File: src/rtl/alu_lifo_pkg.sv
// Shared definitions for the ALU/LIFO block and its clients.
// Holds the 4-bit ALU op-code constants.
package alu_lifo_pkg;

    typedef logic [3:0] op_t;

    localparam op_t NO_OP  = 4'd0;
    localparam op_t ADD_OP = 4'd1;
    localparam op_t SUB_OP = 4'd2;
    localparam op_t AND_OP = 4'd3;
    localparam op_t OR_OP  = 4'd4;
    localparam op_t XOR_OP = 4'd5;
    localparam op_t ROL_OP = 4'd6;
    localparam op_t ROR_OP = 4'd7;

endpackage

File: src/rtl/alu_lifo_if.sv
// Bundles the ALU operand/result signals and the stack push/pop signals.
// The slave modport is the alu_lifo side; the master modport is the client side.
interface alu_lifo_if #(
    parameter int unsigned WIDTH = 16
);
    import alu_lifo_pkg::*;

    op_t              i_op;
    logic [WIDTH-1:0] i_arg0;
    logic [WIDTH-1:0] i_arg1;
    logic [WIDTH-1:0] o_data;
    logic [WIDTH-1:0] i_data;
    logic             i_push;
    logic             i_pop;
    logic [WIDTH-1:0] o_s0;
    logic [WIDTH-1:0] o_s1;

    modport slave (
        input  i_op, i_arg0, i_arg1, i_data, i_push, i_pop,
        output o_data, o_s0, o_s1
    );

    modport master (
        output i_op, i_arg0, i_arg1, i_data, i_push, i_pop,
        input  o_data, o_s0, o_s1
    );

endinterface

File: src/rtl/lifo_stack.sv
// Shift-register LIFO: cell 0 is the top; overflow drops the bottom cell and
// underflow shifts in zeros, both silently.
module lifo_stack #(
    parameter int unsigned WIDTH = 16,
    parameter int unsigned DEPTH = 12
) (
    input  logic             i_clk,
    input  logic             i_rst,
    input  logic             i_push,
    input  logic             i_pop,
    input  logic [WIDTH-1:0] i_data,
    output logic [WIDTH-1:0] o_s0,
    output logic [WIDTH-1:0] o_s1
);

    logic [DEPTH-1:0][WIDTH-1:0] cells_q, cells_d;

    always_comb begin
        cells_d = cells_q;
        if (i_push && i_pop) begin
            // Simultaneous push and pop replaces the top in place.
            cells_d[0] = i_data;
        end else if (i_push) begin
            cells_d[0] = i_data;
            for (int k = 1; k < int'(DEPTH); k++) begin
                cells_d[k] = cells_q[k-1];
            end
        end else if (i_pop) begin
            for (int k = 0; k < int'(DEPTH) - 1; k++) begin
                cells_d[k] = cells_q[k+1];
            end
            cells_d[DEPTH-1] = '0;
        end
    end

    always_ff @(posedge i_clk or posedge i_rst) begin
        if (i_rst) begin
            cells_q <= '0;
        end else begin
            cells_q <= cells_d;
        end
    end

    assign o_s0 = cells_q[0];
    assign o_s1 = cells_q[1];

endmodule

File: src/rtl/alu_lifo.sv
// Registered single-cycle ALU alongside an independent shift-register stack.
// The two datapaths share only clock and reset.
module alu_lifo #(
    parameter int unsigned WIDTH = 16,
    parameter int unsigned DEPTH = 12
) (
    input  logic        i_clk,
    input  logic        i_rst,
    alu_lifo_if.slave   bus
);
    import alu_lifo_pkg::*;

    logic [WIDTH-1:0] data_q, data_d;

    // Add/sub wrap modulo 2^WIDTH; unused codes yield zero.
    always_comb begin
        data_d = '0;
        case (bus.i_op)
            NO_OP:   data_d = bus.i_arg0;
            ADD_OP:  data_d = bus.i_arg0 + bus.i_arg1;
            SUB_OP:  data_d = bus.i_arg0 - bus.i_arg1;
            AND_OP:  data_d = bus.i_arg0 & bus.i_arg1;
            OR_OP:   data_d = bus.i_arg0 | bus.i_arg1;
            XOR_OP:  data_d = bus.i_arg0 ^ bus.i_arg1;
            ROL_OP:  data_d = {bus.i_arg0[WIDTH-2:0], bus.i_arg0[WIDTH-1]};
            ROR_OP:  data_d = {bus.i_arg0[0], bus.i_arg0[WIDTH-1:1]};
            default: data_d = '0;
        endcase
    end

    always_ff @(posedge i_clk or posedge i_rst) begin
        if (i_rst) begin
            data_q <= '0;
        end else begin
            data_q <= data_d;
        end
    end

    assign bus.o_data = data_q;

    lifo_stack #(
        .WIDTH (WIDTH),
        .DEPTH (DEPTH)
    ) u_stack (
        .i_clk  (i_clk),
        .i_rst  (i_rst),
        .i_push (bus.i_push),
        .i_pop  (bus.i_pop),
        .i_data (bus.i_data),
        .o_s0   (bus.o_s0),
        .o_s1   (bus.o_s1)
    );

endmodule

File: src/flat_wrapper.sv
// flat-port wrapper written by rule: the top's interface ports become plain ports
module alu_lifo_flat import alu_lifo_pkg::*;
#(
    parameter int unsigned WIDTH = 16,
    parameter int unsigned DEPTH = 12
)
  (i_clk, i_rst, bus_i_op, bus_i_arg0, bus_i_arg1, bus_i_data, bus_i_push, bus_i_pop, bus_o_data, bus_o_s0, bus_o_s1);
  alu_lifo_if #(.WIDTH(WIDTH)) bus_i ();
  input  logic i_clk;
  input  logic i_rst;
  input wire logic [$bits(bus_i.i_op)-1:0] bus_i_op;
  input wire logic [$bits(bus_i.i_arg0)-1:0] bus_i_arg0;
  input wire logic [$bits(bus_i.i_arg1)-1:0] bus_i_arg1;
  input wire logic [$bits(bus_i.i_data)-1:0] bus_i_data;
  input wire logic [$bits(bus_i.i_push)-1:0] bus_i_push;
  input wire logic [$bits(bus_i.i_pop)-1:0] bus_i_pop;
  output wire logic [$bits(bus_i.o_data)-1:0] bus_o_data;
  output wire logic [$bits(bus_i.o_s0)-1:0] bus_o_s0;
  output wire logic [$bits(bus_i.o_s1)-1:0] bus_o_s1;
  assign bus_i.i_op = bus_i_op;
  assign bus_i.i_arg0 = bus_i_arg0;
  assign bus_i.i_arg1 = bus_i_arg1;
  assign bus_i.i_data = bus_i_data;
  assign bus_i.i_push = bus_i_push;
  assign bus_i.i_pop = bus_i_pop;
  assign bus_o_data = bus_i.o_data;
  assign bus_o_s0 = bus_i.o_s0;
  assign bus_o_s1 = bus_i.o_s1;
  alu_lifo #(.WIDTH(WIDTH), .DEPTH(DEPTH)) u_core (.i_clk(i_clk), .i_rst(i_rst), .bus(bus_i));
endmodule
File: config.mk
export PLATFORM = asap7
export DESIGN_NAME = alu_lifo_flat
export DESIGN_NICKNAME = d
export VERILOG_FILES = /design/src/rtl/alu_lifo_pkg.sv /design/src/rtl/alu_lifo_if.sv /design/src/rtl/lifo_stack.sv /design/src/rtl/alu_lifo.sv /design/src/flat_wrapper.sv
export SDC_FILE = /design/constraint.sdc
export NUM_CORES = 1
export LEC_CHECK = 0
export BUFFER_PORTS_ARGS = -buffer_cell BUFx2_ASAP7_75t_R
export CAP_MARGIN = 20
export CORE_MARGIN = 3
export CORE_UTILIZATION = 55
export CORNER = WC
export CTS_CLUSTER_SIZE = 20
export DETAILED_ROUTE_END_ITERATION = 8
export HOLD_SLACK_MARGIN = 12.0
export PLACE_DENSITY = 0.89
export SLEW_MARGIN = 20
export SYNTH_ARGS = -nofsm -noshare
export SYNTH_HDL_FRONTEND = slang
export SYNTH_SLANG_ARGS = --single-unit
export TNS_END_PERCENT = 50
File: constraint.sdc
# times in ps, capacitances in fF
create_clock -name i_clk -period 1120 [get_ports i_clk]
set_input_delay 224 -clock i_clk [delete_from_list [all_inputs] [get_ports i_clk]]
set_output_delay 224 -clock i_clk [all_outputs]
set_load 1 [all_outputs]
==> results.py, run 1 <==
metrics = {
    "floorplan": {
        "io_pins": 104,
        "core-area_sq_um": 312,
        "dieArea_sq_um": 568,
        "die_w_microns": 23.8,
        "fp-row-count": 65,
        "start_util_pct": 56.1,
        "die_h_microns": 23.8,
    },
    "worst_setup_path": {
        "cp_slowest_stage_delay_ps": 104,
        "cp-end-kind": "flip-flop",
        "crit_path_max_fanout": 16,
        "crit_slowest_cell": "OR3x2",
        "r2r_cells": 4,
        "crit_path_frequent_cell": "AND3x1",
        "startpoint": "bus_i_op[1]",
        "r2r-end": "u_core.u_stack.o_s0[0]$_DFFE_PP0P_",
        "critPathArrivalTime_ps": 841,
        "crit_chain": "BUFx2, INVx1, OR3x2, AND2x2, XNOR2x2, FAx1, OA22x2, AND3x1, OA211x2, OA21x2, AND3x1, OR3x1",
        "r2r_slack_ps": 853,
        "worst-endpoint-required_ps": 1225,
        "start_kind": "input port",
        "worstSetupEndpoint": "u_core.bus.o_data[12]$_DFF_PP0_",
        "r2r_start": "u_core.u_stack.o_s1[0]$_DFFE_PP0P_",
        "crit_type": "in2reg",
    },
    "routing": {
        "firstDrtPassIters": 6,
        "drt-total-wl_microns": 3600,
        "drc": 0,
        "drt-initial-drc-count": 514,
        "dr_total_vias": 12300,
        "routedWlPerCell_microns": 2.40,
        "viasPerCell": 8.24,
        "antenna_left": 0,
    },
    "cells_and_area": {
        "drive_gt1_share_pct": 23.9,
        "antenna_cells": 0,
        "nNetsFinal": 1405,
        "fillCellCount": 1343,
        "fin_cells": 1496,
        "syn_to_final_growth_pct": 12.3,
        "stdcell_area_sq_um": 196,
    },
    "clock_tree": {
        "postCtsResizedCells": 0,
        "clk_pin_slew_ps": 22,
        "numCtsBuffers": 26,
        "ctsHoldBuffers": 0,
        "clk_path_buf_depth": 3,
        "cts_tree": "built",
        "clock-sinks": 208,
        "clockRootBuffer": "BUFx4",
        "clkLatencyLatePin_ps": 149,
        "cts_htree_levels": 1,
        "postCtsSetupBuffers": 0,
    },
    "placed_design": {
        "gp_congestion": 0.557,
        "dp.cells": 1442,
        "dp_hpwl_microns": 2450,
        "placed_area_sq_um": 187,
        "port_buffers": 103,
    },
    "status": {
        "status": "complete, no violations",
    },
    "sta": {
        "clock.fmax_mhz": 1360,
        "hold_ws_ps": 81.8,
        "fin_crit_sh_pct": 65.7,
        "fin_setup_tns_ps": 0,
        "rsz0062_at_grt": "no",
        "setup_violations": 0,
        "worst_slew_pin_slew_ps": 233,
        "final_max_slew_viol_count": 0,
        "slew_headroom_pct": 27.1,
        "fin_crit_ps": 736,
        "clock_skew_ps": 18.0,
        "finalHoldViolCount": 0,
    },
    "yosys": {
        "synthTopCellsByCount": "208 x DFFASRHQNx1, 147 x AOI21x1, 145 x AO22x1",
        "syn_area_sq_um": 175,
        "synth.avg_cell_area_sq_um": 0.156,
        "yosysMostFrequentCell": "DFFASRHQNx1",
        "yosysUniqueCellTypes": 42,
        "synth-seq-area-share_pct": 45.1,
        "ys_dominant_reg_cell": "DFFASRHQNx1",
        "yosys.area.top_type": "DFFASRHQNx1",
        "netlist.area_leader.share_pct": 45.1,
        "synth-seq-cells": 208,
        "ys_top_cells_by_area": "DFFASRHQNx1 45%, AO22x1 11%, AOI21x1 9.8%",
        "synthArstFlopShare_pct": 100,
        "syn_inst": 1120,
        "yosysWarnings": 1,
    },
    "flow_run": {
        "drv_cap": 0,
    },
    "grt": {
        "grt_max_degree": 107,
        "overflow": 0,
        "first_global_vias": 11000,
        "grtUsageTotal_pct": 7.32,
        "grt_first_pass_wirelength_microns": 5640,
    },
    "power_and_ir_drop": {
        "peakVddDrop_mv": 1.15,
        "p_leak_nw": 1690,
        "power_density_nw_per_um2": 2800,
    },
    "worst_hold_path": {
        "min_path_type": "reg2reg",
    },
}
## metal layers
layer / vias to the layer above / track usage [%] / wire length [microns]
M1: 4335 / - / -
M2: 6887 / 15.5 / 1080
M3: 960 / 15.5 / 1900
M4: 147 / 2.37 / 472
M5: 0 / 2.07 / 149
M6: 0 / 0 / 0
M7: - / 0 / 0
## sequential cells by signal, indices dropped and copies added (netlist names)
register	flops
u_core.u_stack.o_s1	16
u_core.u_stack.o_s0	16
u_core.u_stack.cells_q	160
u_core.bus.o_data	16
## per-stage QoR
| stage | setup WS, ps | power, mW | util (%) |
|---|---|---|---|
| after floorplan | 305 | 0.377 | - |
| after global placement | 258 | 0.395 | 59.8 |
| after detailed placement | 249 | 0.399 | 59.8 |
| after CTS | 393 | 0.549 | 62.2 |
| after global routing | 375 | 0.568 | 63.0 |
| final | 384 | 0.550 | 63.0 |
## power breakdown
part	internal (mW)	leakage [nW]	total (mW)	switching (mW)
sequential	0.228	560	0.271	0.0425
combinational	0.0623	1010	0.128	0.0649
clock	0.0900	129	0.151	0.0608
## critical path: cells and delay by family
kind	cells	cell delay (ps)
XOR/XNOR	1	42
adder cells (fa/ha/maj)	1	51
buffers and inverters	2	121
AO/OA/AOI/OAI	3	144
AND/OR/NAND/NOR	5	255
## layout make-up
type	instances	area, sq um	share of cell area, %
clock inverters	2	0.423	0.215
multi-input cells	699	82.6	42.1
repair buffers	121	11.0	5.62
clock buffers	44	6.78	3.45
well taps	130	3.79	1.93
inverters	84	3.75	1.91
tie cells	208	9.10	4.63
flip-flops and latches	208	78.8	40.2
## cell usage in the layout (no fill, tap or decap), drive strengths merged, types with 19 or more instances in the layout
cell type,count
DFFASRHQN,208
TIEHI,208
BUF,165
AOI21,147
AO22,145
INV,85
AO21,53
OA211,35
AND3,32
XNOR2,29
AO221,28
OA21,26
NOR2,22
OR3,22
AND2,21
NAND2,19
## how the worst min path moves through the flow
stage / start / end / slack, ps / cells after the start
2_1_floorplan: u_core.u_stack.cells_q[176]$_DFFE_PP0P_ / u_core.u_stack.cells_q[176]$_DFFE_PP0P_ / 79 / 1
3_3_place_gp: u_core.u_stack.cells_q[188]$_DFFE_PP0P_ / u_core.u_stack.cells_q[188]$_DFFE_PP0P_ / 81 / 1
3_5_place_dp: u_core.u_stack.cells_q[184]$_DFFE_PP0P_ / u_core.u_stack.cells_q[184]$_DFFE_PP0P_ / 81 / 1
4_1_cts: u_core.u_stack.cells_q[184]$_DFFE_PP0P_ / u_core.u_stack.cells_q[184]$_DFFE_PP0P_ / 82 / 1
5_1_grt: i_rst / u_core.u_stack.o_s1[12]$_DFFE_PP0P_ / 72 / 2
6_report: u_core.u_stack.cells_q[184]$_DFFE_PP0P_ / u_core.u_stack.cells_q[184]$_DFFE_PP0P_ / 82 / 1
## cells by family (layout without fill, tap and decap cells)
group	after synthesis	count (layout)	share of synthesized area [%]
AO/OA/AOI/OAI	497	497	34.9
buffers and inverters	212	251	7.61
flip-flops	208	208	45.1
AND/OR/NAND/NOR	156	156	8.21
XOR/XNOR	38	38	3.51
adder cells (fa/ha/maj)	8	8	0.642
other	1	208	0.0250
Note: power is estimated with default switching activity, not from simulation.
==> inputs of run 2 (changes only) <==
- CORE_UTILIZATION: 55 -> 60
- PLACE_DENSITY: 0.89 -> 0.91
- clock period: 1120 -> 710 ps (I/O delays scaled with it)
==> run 2 against run 1 <==
Count of clock-buffer cells in the layout decreased by 6. Critical path depth decreased by 1. Design area down 0.17%. Via count rose by 0.19%. Sequential share of layout area rose by 0.069 points. Clock skew is 2.9 ps lower. Flip-flop and latch count did not move.
==> results.py, run 2 (synthesized netlist as in run 1, its figures left out) <==
metrics = {
    "status": {
        "status": "complete, no violations",
    },
    "sta": {
        "clock_skew_ps": 15.1,
        "finalHoldViolCount": 0,
        "fin_setup_tns_ps": 0,
        "setup_violations": 0,
        "fin_crit_sh_pct": 80.7,
        "hold_ws_ps": 24.3,
        "fin_ws_ps": 137,
        "rsz0062_at_grt": "no",
        "slew_headroom_pct": 24.1,
        "fin_crit_ps": 573,
        "final_max_slew_viol_count": 0,
        "worst_slew_pin_slew_ps": 243,
        "clock.fmax_mhz": 1750,
    },
    "worst_setup_path": {
        "crit_path_frequent_cell": "BUFx2",
        "critPathArrivalTime_ps": 697,
        "cp-end-kind": "flip-flop",
        "worst-endpoint-required_ps": 834,
        "critical_path.top_delay_family": "compound AO/OA/AOI/OAI gates",
        "crit_type": "in2reg",
        "crit_path_max_fanout": 8,
        "crit_slowest_cell": "OR5x1",
        "cp_slowest_stage_delay_ps": 103,
        "crit_chain": "BUFx2, BUFx2, OR5x1, AO21x1, AO22x1, AO32x1, OA21x2, AO221x1, AO21x2, OA211x2, OR3x1",
        "path_buf_inv": 2,
        "start_kind": "input port",
    },
    "routing": {
        "drc": 0,
        "dr_total_vias": 12400,
        "routedWlPerCell_microns": 2.39,
        "firstDrtPassIters": 4,
        "drt-initial-drc-count": 429,
        "drt-total-wl_microns": 3600,
        "viasPerCell": 8.20,
        "antenna_left": 0,
    },
    "cells_and_area": {
        "drive_gt1_share_pct": 24.8,
        "syn_to_final_growth_pct": 12.1,
        "seq_area_sq_um": 78.8,
        "multi_input_area_sq_um": 82.6,
        "antenna_cells": 0,
        "mostFrequentLayoutCells": "208 x DFFASRHQNx1, 208 x TIEHIx1, 147 x AOI21x1",
        "regMostFlops": "u_core.u_stack.cells_q",
        "nNetsFinal": 1428,
        "fillCellCount": 1213,
        "largest_reg_flops": 160,
        "stdcell_area_sq_um": 196,
    },
    "worst_hold_path": {
        "min_path_type": "in2reg",
    },
    "power_and_ir_drop": {
        "power_density_nw_per_um2": 4290,
        "power_mw": 0.841,
        "p_leak_nw": 1690,
        "peakVddDrop_mv": 1.82,
    },
    "placed_design": {
        "dp_hpwl_microns": 2540,
        "port_buffers": 103,
        "placed_area_sq_um": 189,
        "place_ws_ps": 5.67,
        "gp_congestion": 0.560,
    },
    "floorplan": {
        "start_util_pct": 61.4,
        "die_w_microns": 23.1,
        "core-area_sq_um": 285,
        "fp-row-count": 62,
        "die_h_microns": 23.1,
        "io_pins": 104,
        "dieArea_sq_um": 532,
    },
    "grt": {
        "grtUsageTotal_pct": 7.78,
        "grt_first_pass_wirelength_microns": 5660,
        "overflow": 0,
        "grt_max_degree": 108,
        "first_global_vias": 11200,
    },
    "clock_tree": {
        "clockRootBuffer": "BUFx4",
        "clkLatencyLatePin_ps": 145,
        "cts_tree": "built",
        "clk_pin_slew_ps": 24,
        "numCtsBuffers": 25,
        "postCtsResizedCells": 0,
        "clock-sinks": 208,
        "clk_path_buf_depth": 3,
        "cts_htree_levels": 1,
        "postCtsSetupBuffers": 0,
    },
    "flow_run": {
        "drv_cap": 0,
    },
}
run 2: cell count changes in the layout (fill, tap and decap cells not counted):
cell and delta:
BUFx8 -5, INVx6 +1, BUFx10 -1, BUFx16f -3, BUFx2 +26, INVx3 -1
CKINVDCx6p67 -1, BUFx5 -1, BUFx3 +1, BUFx12f -1, BUFx6f +1, BUFx24 +1
run 2: power by group:
part	internal [mW]	switching, mW	total [mW]
clock network	0.118	0.0917	0.210
registers	0.360	0.0681	0.428
logic	0.0986	0.103	0.202
total	0.576	0.262	0.841
run 2: what timing repair did:
action                     CTS  global route
hold endpoints to repair     0             2
setup endpoints to repair    0             0
hold buffers                 0             1
run 2: layer usage:
| metal | vias to the layer above | wire, microns | track usage [%] |
|---|---|---|---|
| M5 | 0 | 124 | 1.83 |
| M7 | - | 0 | 0 |
| M1 | 4375 | - | - |
| M3 | 1021 | 1940 | 17.0 |
| M4 | 124 | 492 | 2.59 |
| M2 | 6833 | 1040 | 16.2 |
| M6 | 0 | 0 | 0 |
run 2: path summary, 6_finish.rpt:
path	from	slack, ps	cells past startpoint	to
setup / recovery	bus_i_arg1[2]	137	11	u_core.bus.o_data[13]$_DFF_PP0_
hold / removal	bus_i_data[11]	24	2	u_core.u_stack.o_s0[11]$_DFFE_PP0P_
setup reg to reg	u_core.u_stack.o_s1[0]$_DFFE_PP0P_	438	4	u_core.u_stack.o_s0[0]$_DFFE_PP0P_
hold reg to reg	u_core.u_stack.cells_q[190]$_DFFE_PP0P_	82	1	u_core.u_stack.cells_q[190]$_DFFE_PP0P_
max in group asynchronous	i_rst	501	5	u_core.bus.o_data[1]$_DFF_PP0_
min in group asynchronous	i_rst	32	3	u_core.u_stack.o_s1[0]$_DFFE_PP0P_
run 2: area by class of cell:
| type | instances | area share, % |
|---|---|---|
| well taps | 124 | 1.84 |
| multi-input cells | 699 | 42.2 |
| clock inverters | 1 | 0.0595 |
| flip-flops and latches | 208 | 40.2 |
| tie cells | 208 | 4.64 |
| clock buffers | 38 | 2.91 |
| inverters | 84 | 1.91 |
| repair buffers | 145 | 6.26 |
run 2: through the flow:
stage                     util, %  instances
after floorplan                 -       1327
after global placement       66.2       1463
after detailed placement     66.2       1463
after CTS                    68.2       1502
after global routing         68.8       1507
final                        68.8       1507
==> inputs of run 3 (changes only) <==
- CORE_UTILIZATION: 60 -> 55
- PLACE_DENSITY: 0.91 -> 0.89
- clock period: 710 -> 480 ps (I/O delays scaled with it)
==> run 3 against run 2 <==
The flow now finishes with violations (setup timing). Core utilization fell by 2.3 points. Flip-flop and latch count did not move. Design area rose by 5.8%. Sequential power rose by 48%.
==> results.py, run 3 (synthesized netlist as in run 1, its figures left out) <==
metrics = {
    "clock_tree": {
        "cts_htree_levels": 1,
        "clk_pin_slew_ps": 25,
        "cts_tree": "built",
        "clk_path_buf_depth": 3,
        "numCtsBuffers": 26,
        "clockRootBuffer": "BUFx4",
        "clock-sinks": 208,
        "clkLatencyLatePin_ps": 151,
    },
    "grt": {
        "first_global_vias": 11900,
        "grtUsageTotal_pct": 7.83,
        "grt_max_degree": 89,
        "grt_first_pass_wirelength_microns": 6020,
        "overflow": 0,
    },
    "floorplan": {
        "core-area_sq_um": 312,
        "start_util_pct": 56.1,
        "die_h_microns": 23.8,
        "dieArea_sq_um": 568,
        "io_pins": 104,
        "die_w_microns": 23.8,
        "fp-row-count": 65,
    },
    "cells_and_area": {
        "fillCellCount": 1204,
        "antenna_cells": 0,
        "nNetsFinal": 1558,
        "mostFrequentLayoutCells": "236 x BUFx2, 208 x DFFASRHQNx1, 208 x TIEHIx1",
        "layout_commonest_cell": "BUFx2",
        "syn_to_final_growth_pct": 18.7,
        "regMostFlops": "u_core.u_stack.cells_q",
        "largest_reg_flops": 160,
        "drive_gt1_share_pct": 31.6,
    },
    "routing": {
        "drt-total-wl_microns": 3830,
        "antenna_left": 0,
        "routedWlPerCell_microns": 2.32,
        "dr_total_vias": 13100,
        "viasPerCell": 7.95,
        "drc": 0,
        "firstDrtPassIters": 5,
        "drt-initial-drc-count": 502,
    },
    "worst_setup_path": {
        "cp-end-kind": "flip-flop",
        "critPathArrivalTime_ps": 599,
        "r2r_slack_ps": 223,
        "crit_path_max_fanout": 6,
        "crit_type": "in2reg",
        "start_kind": "input port",
        "worst-endpoint-required_ps": 593,
        "r2r_cells": 4,
    },
    "power_and_ir_drop": {
        "pwr-share-clk_pct": 26.3,
        "p_sw_mw": 0.402,
        "share_comb_of_total_power_pct": 24.6,
        "switching_share_pct": 31.1,
        "power_frac_seq_pct": 49.1,
        "peakVddDrop_mv": 2.58,
        "power_density_nw_per_um2": 6220,
        "internal-power_mw": 0.887,
        "p_leak_nw": 1870,
    },
    "worst_hold_path": {
        "holdPathStages": 4,
        "min_path_type": "in2reg",
    },
    "status": {
        "violations": "setup timing",
        "status": "finished, violations left",
    },
    "sta": {
        "finalHoldViolCount": 0,
        "clock.fmax_mhz": 2050,
        "clock_skew_ps": 19.0,
        "slew_headroom_pct": 27.3,
        "rsz0062_at_grt": "yes",
        "fin_setup_tns_ps": -13.0,
        "setup_violations": 4,
        "hold_ws_ps": 23.9,
        "fin_crit_ps": 487,
        "fin_crit_sh_pct": 101,
        "fin_ws_ps": -6.64,
        "final_max_slew_viol_count": 0,
        "worst_slew_pin_slew_ps": 233,
    },
    "placed_design": {
        "place_ws_ps": -168,
        "port_buffers": 103,
        "gp_congestion": 0.573,
        "dp_hpwl_microns": 2640,
    },
    "flow_run": {
        "drv_cap": 0,
    },
}
run 3: critical path, stage by stage:
cell     delay (ps)
BUFx12f          21
OR4x2            91
BUFx6f           40
OR4x1            56
OA211x2          65
AO21x1           40
AO221x1          43
AND5x1           35
OR4x1            62
AOI21x1          20
OR3x2            27
run 3: repair_timing:
item                                    4_1_cts  5_1_grt
endpoints found under the hold margin        87        0
setup buffers                                 7        1
endpoints found under the setup margin        7        7
resized for setup                            19       16
pin swaps                                    15       18
hold buffers                                 39        0
run 3: power groups by stage:
stage | registers [mW] | clock network (mW) | logic (mW)
2_1_floorplan | 0.622 | 0 | 0.256
3_3_place_gp | 0.636 | 0 | 0.299
3_5_place_dp | 0.639 | 0 | 0.306
4_1_cts | 0.632 | 0.341 | 0.315
5_1_grt | 0.640 | 0.356 | 0.334
6_report | 0.633 | 0.339 | 0.318
run 3: metrics by stage:
stage          area (sq um)  instances  total power [mW]  util [%]
2_1_floorplan           184       1327             0.878         -
3_3_place_gp            196       1556             0.936      62.8
3_5_place_dp            196       1556             0.945      62.8
4_1_cts                 207       1646              1.29      66.3
5_1_grt                 207       1647              1.33      66.5
6_report                207       1647              1.29      66.5
run 3: worst paths after layout:
check                                                   startpoint                                      end
setup / recovery                                     bus_i_arg1[2]          u_core.bus.o_data[14]$_DFF_PP0_
hold / removal                                           bus_i_pop       u_core.u_stack.o_s1[0]$_DFFE_PP0P_
setup reg to reg                u_core.u_stack.o_s1[0]$_DFFE_PP0P_       u_core.u_stack.o_s0[0]$_DFFE_PP0P_
hold reg to reg            u_core.u_stack.cells_q[180]$_DFFE_PP0P_  u_core.u_stack.cells_q[180]$_DFFE_PP0P_
max in group asynchronous                                    i_rst  u_core.u_stack.cells_q[184]$_DFFE_PP0P_
min in group asynchronous                                    i_rst      u_core.u_stack.o_s0[14]$_DFFE_PP0P_
run 3: layout make-up:
cell class / count / area [sq um] / area share, %
tie cells: 208 / 9.10 / 4.39
repair buffers: 274 / 22.4 / 10.8
inverters: 84 / 3.79 / 1.83
well taps: 130 / 3.79 / 1.83
flip-flops and latches: 208 / 78.8 / 38.0
multi-input cells: 699 / 82.7 / 39.9
clock inverters: 3 / 0.539 / 0.260
clock buffers: 41 / 6.30 / 3.04
run 3: per-layer routing:
metal	share of wire, %	global-route usage [%]	routed length [microns]	up-vias
M6	0	0	0	0
M5	3.5	1.84	134	2
M3	54	17.1	2060	1035
M7	0	0	0	-
M4	13	2.32	487	131
M1	-	-	-	4640
M2	30	16.5	1140	7287
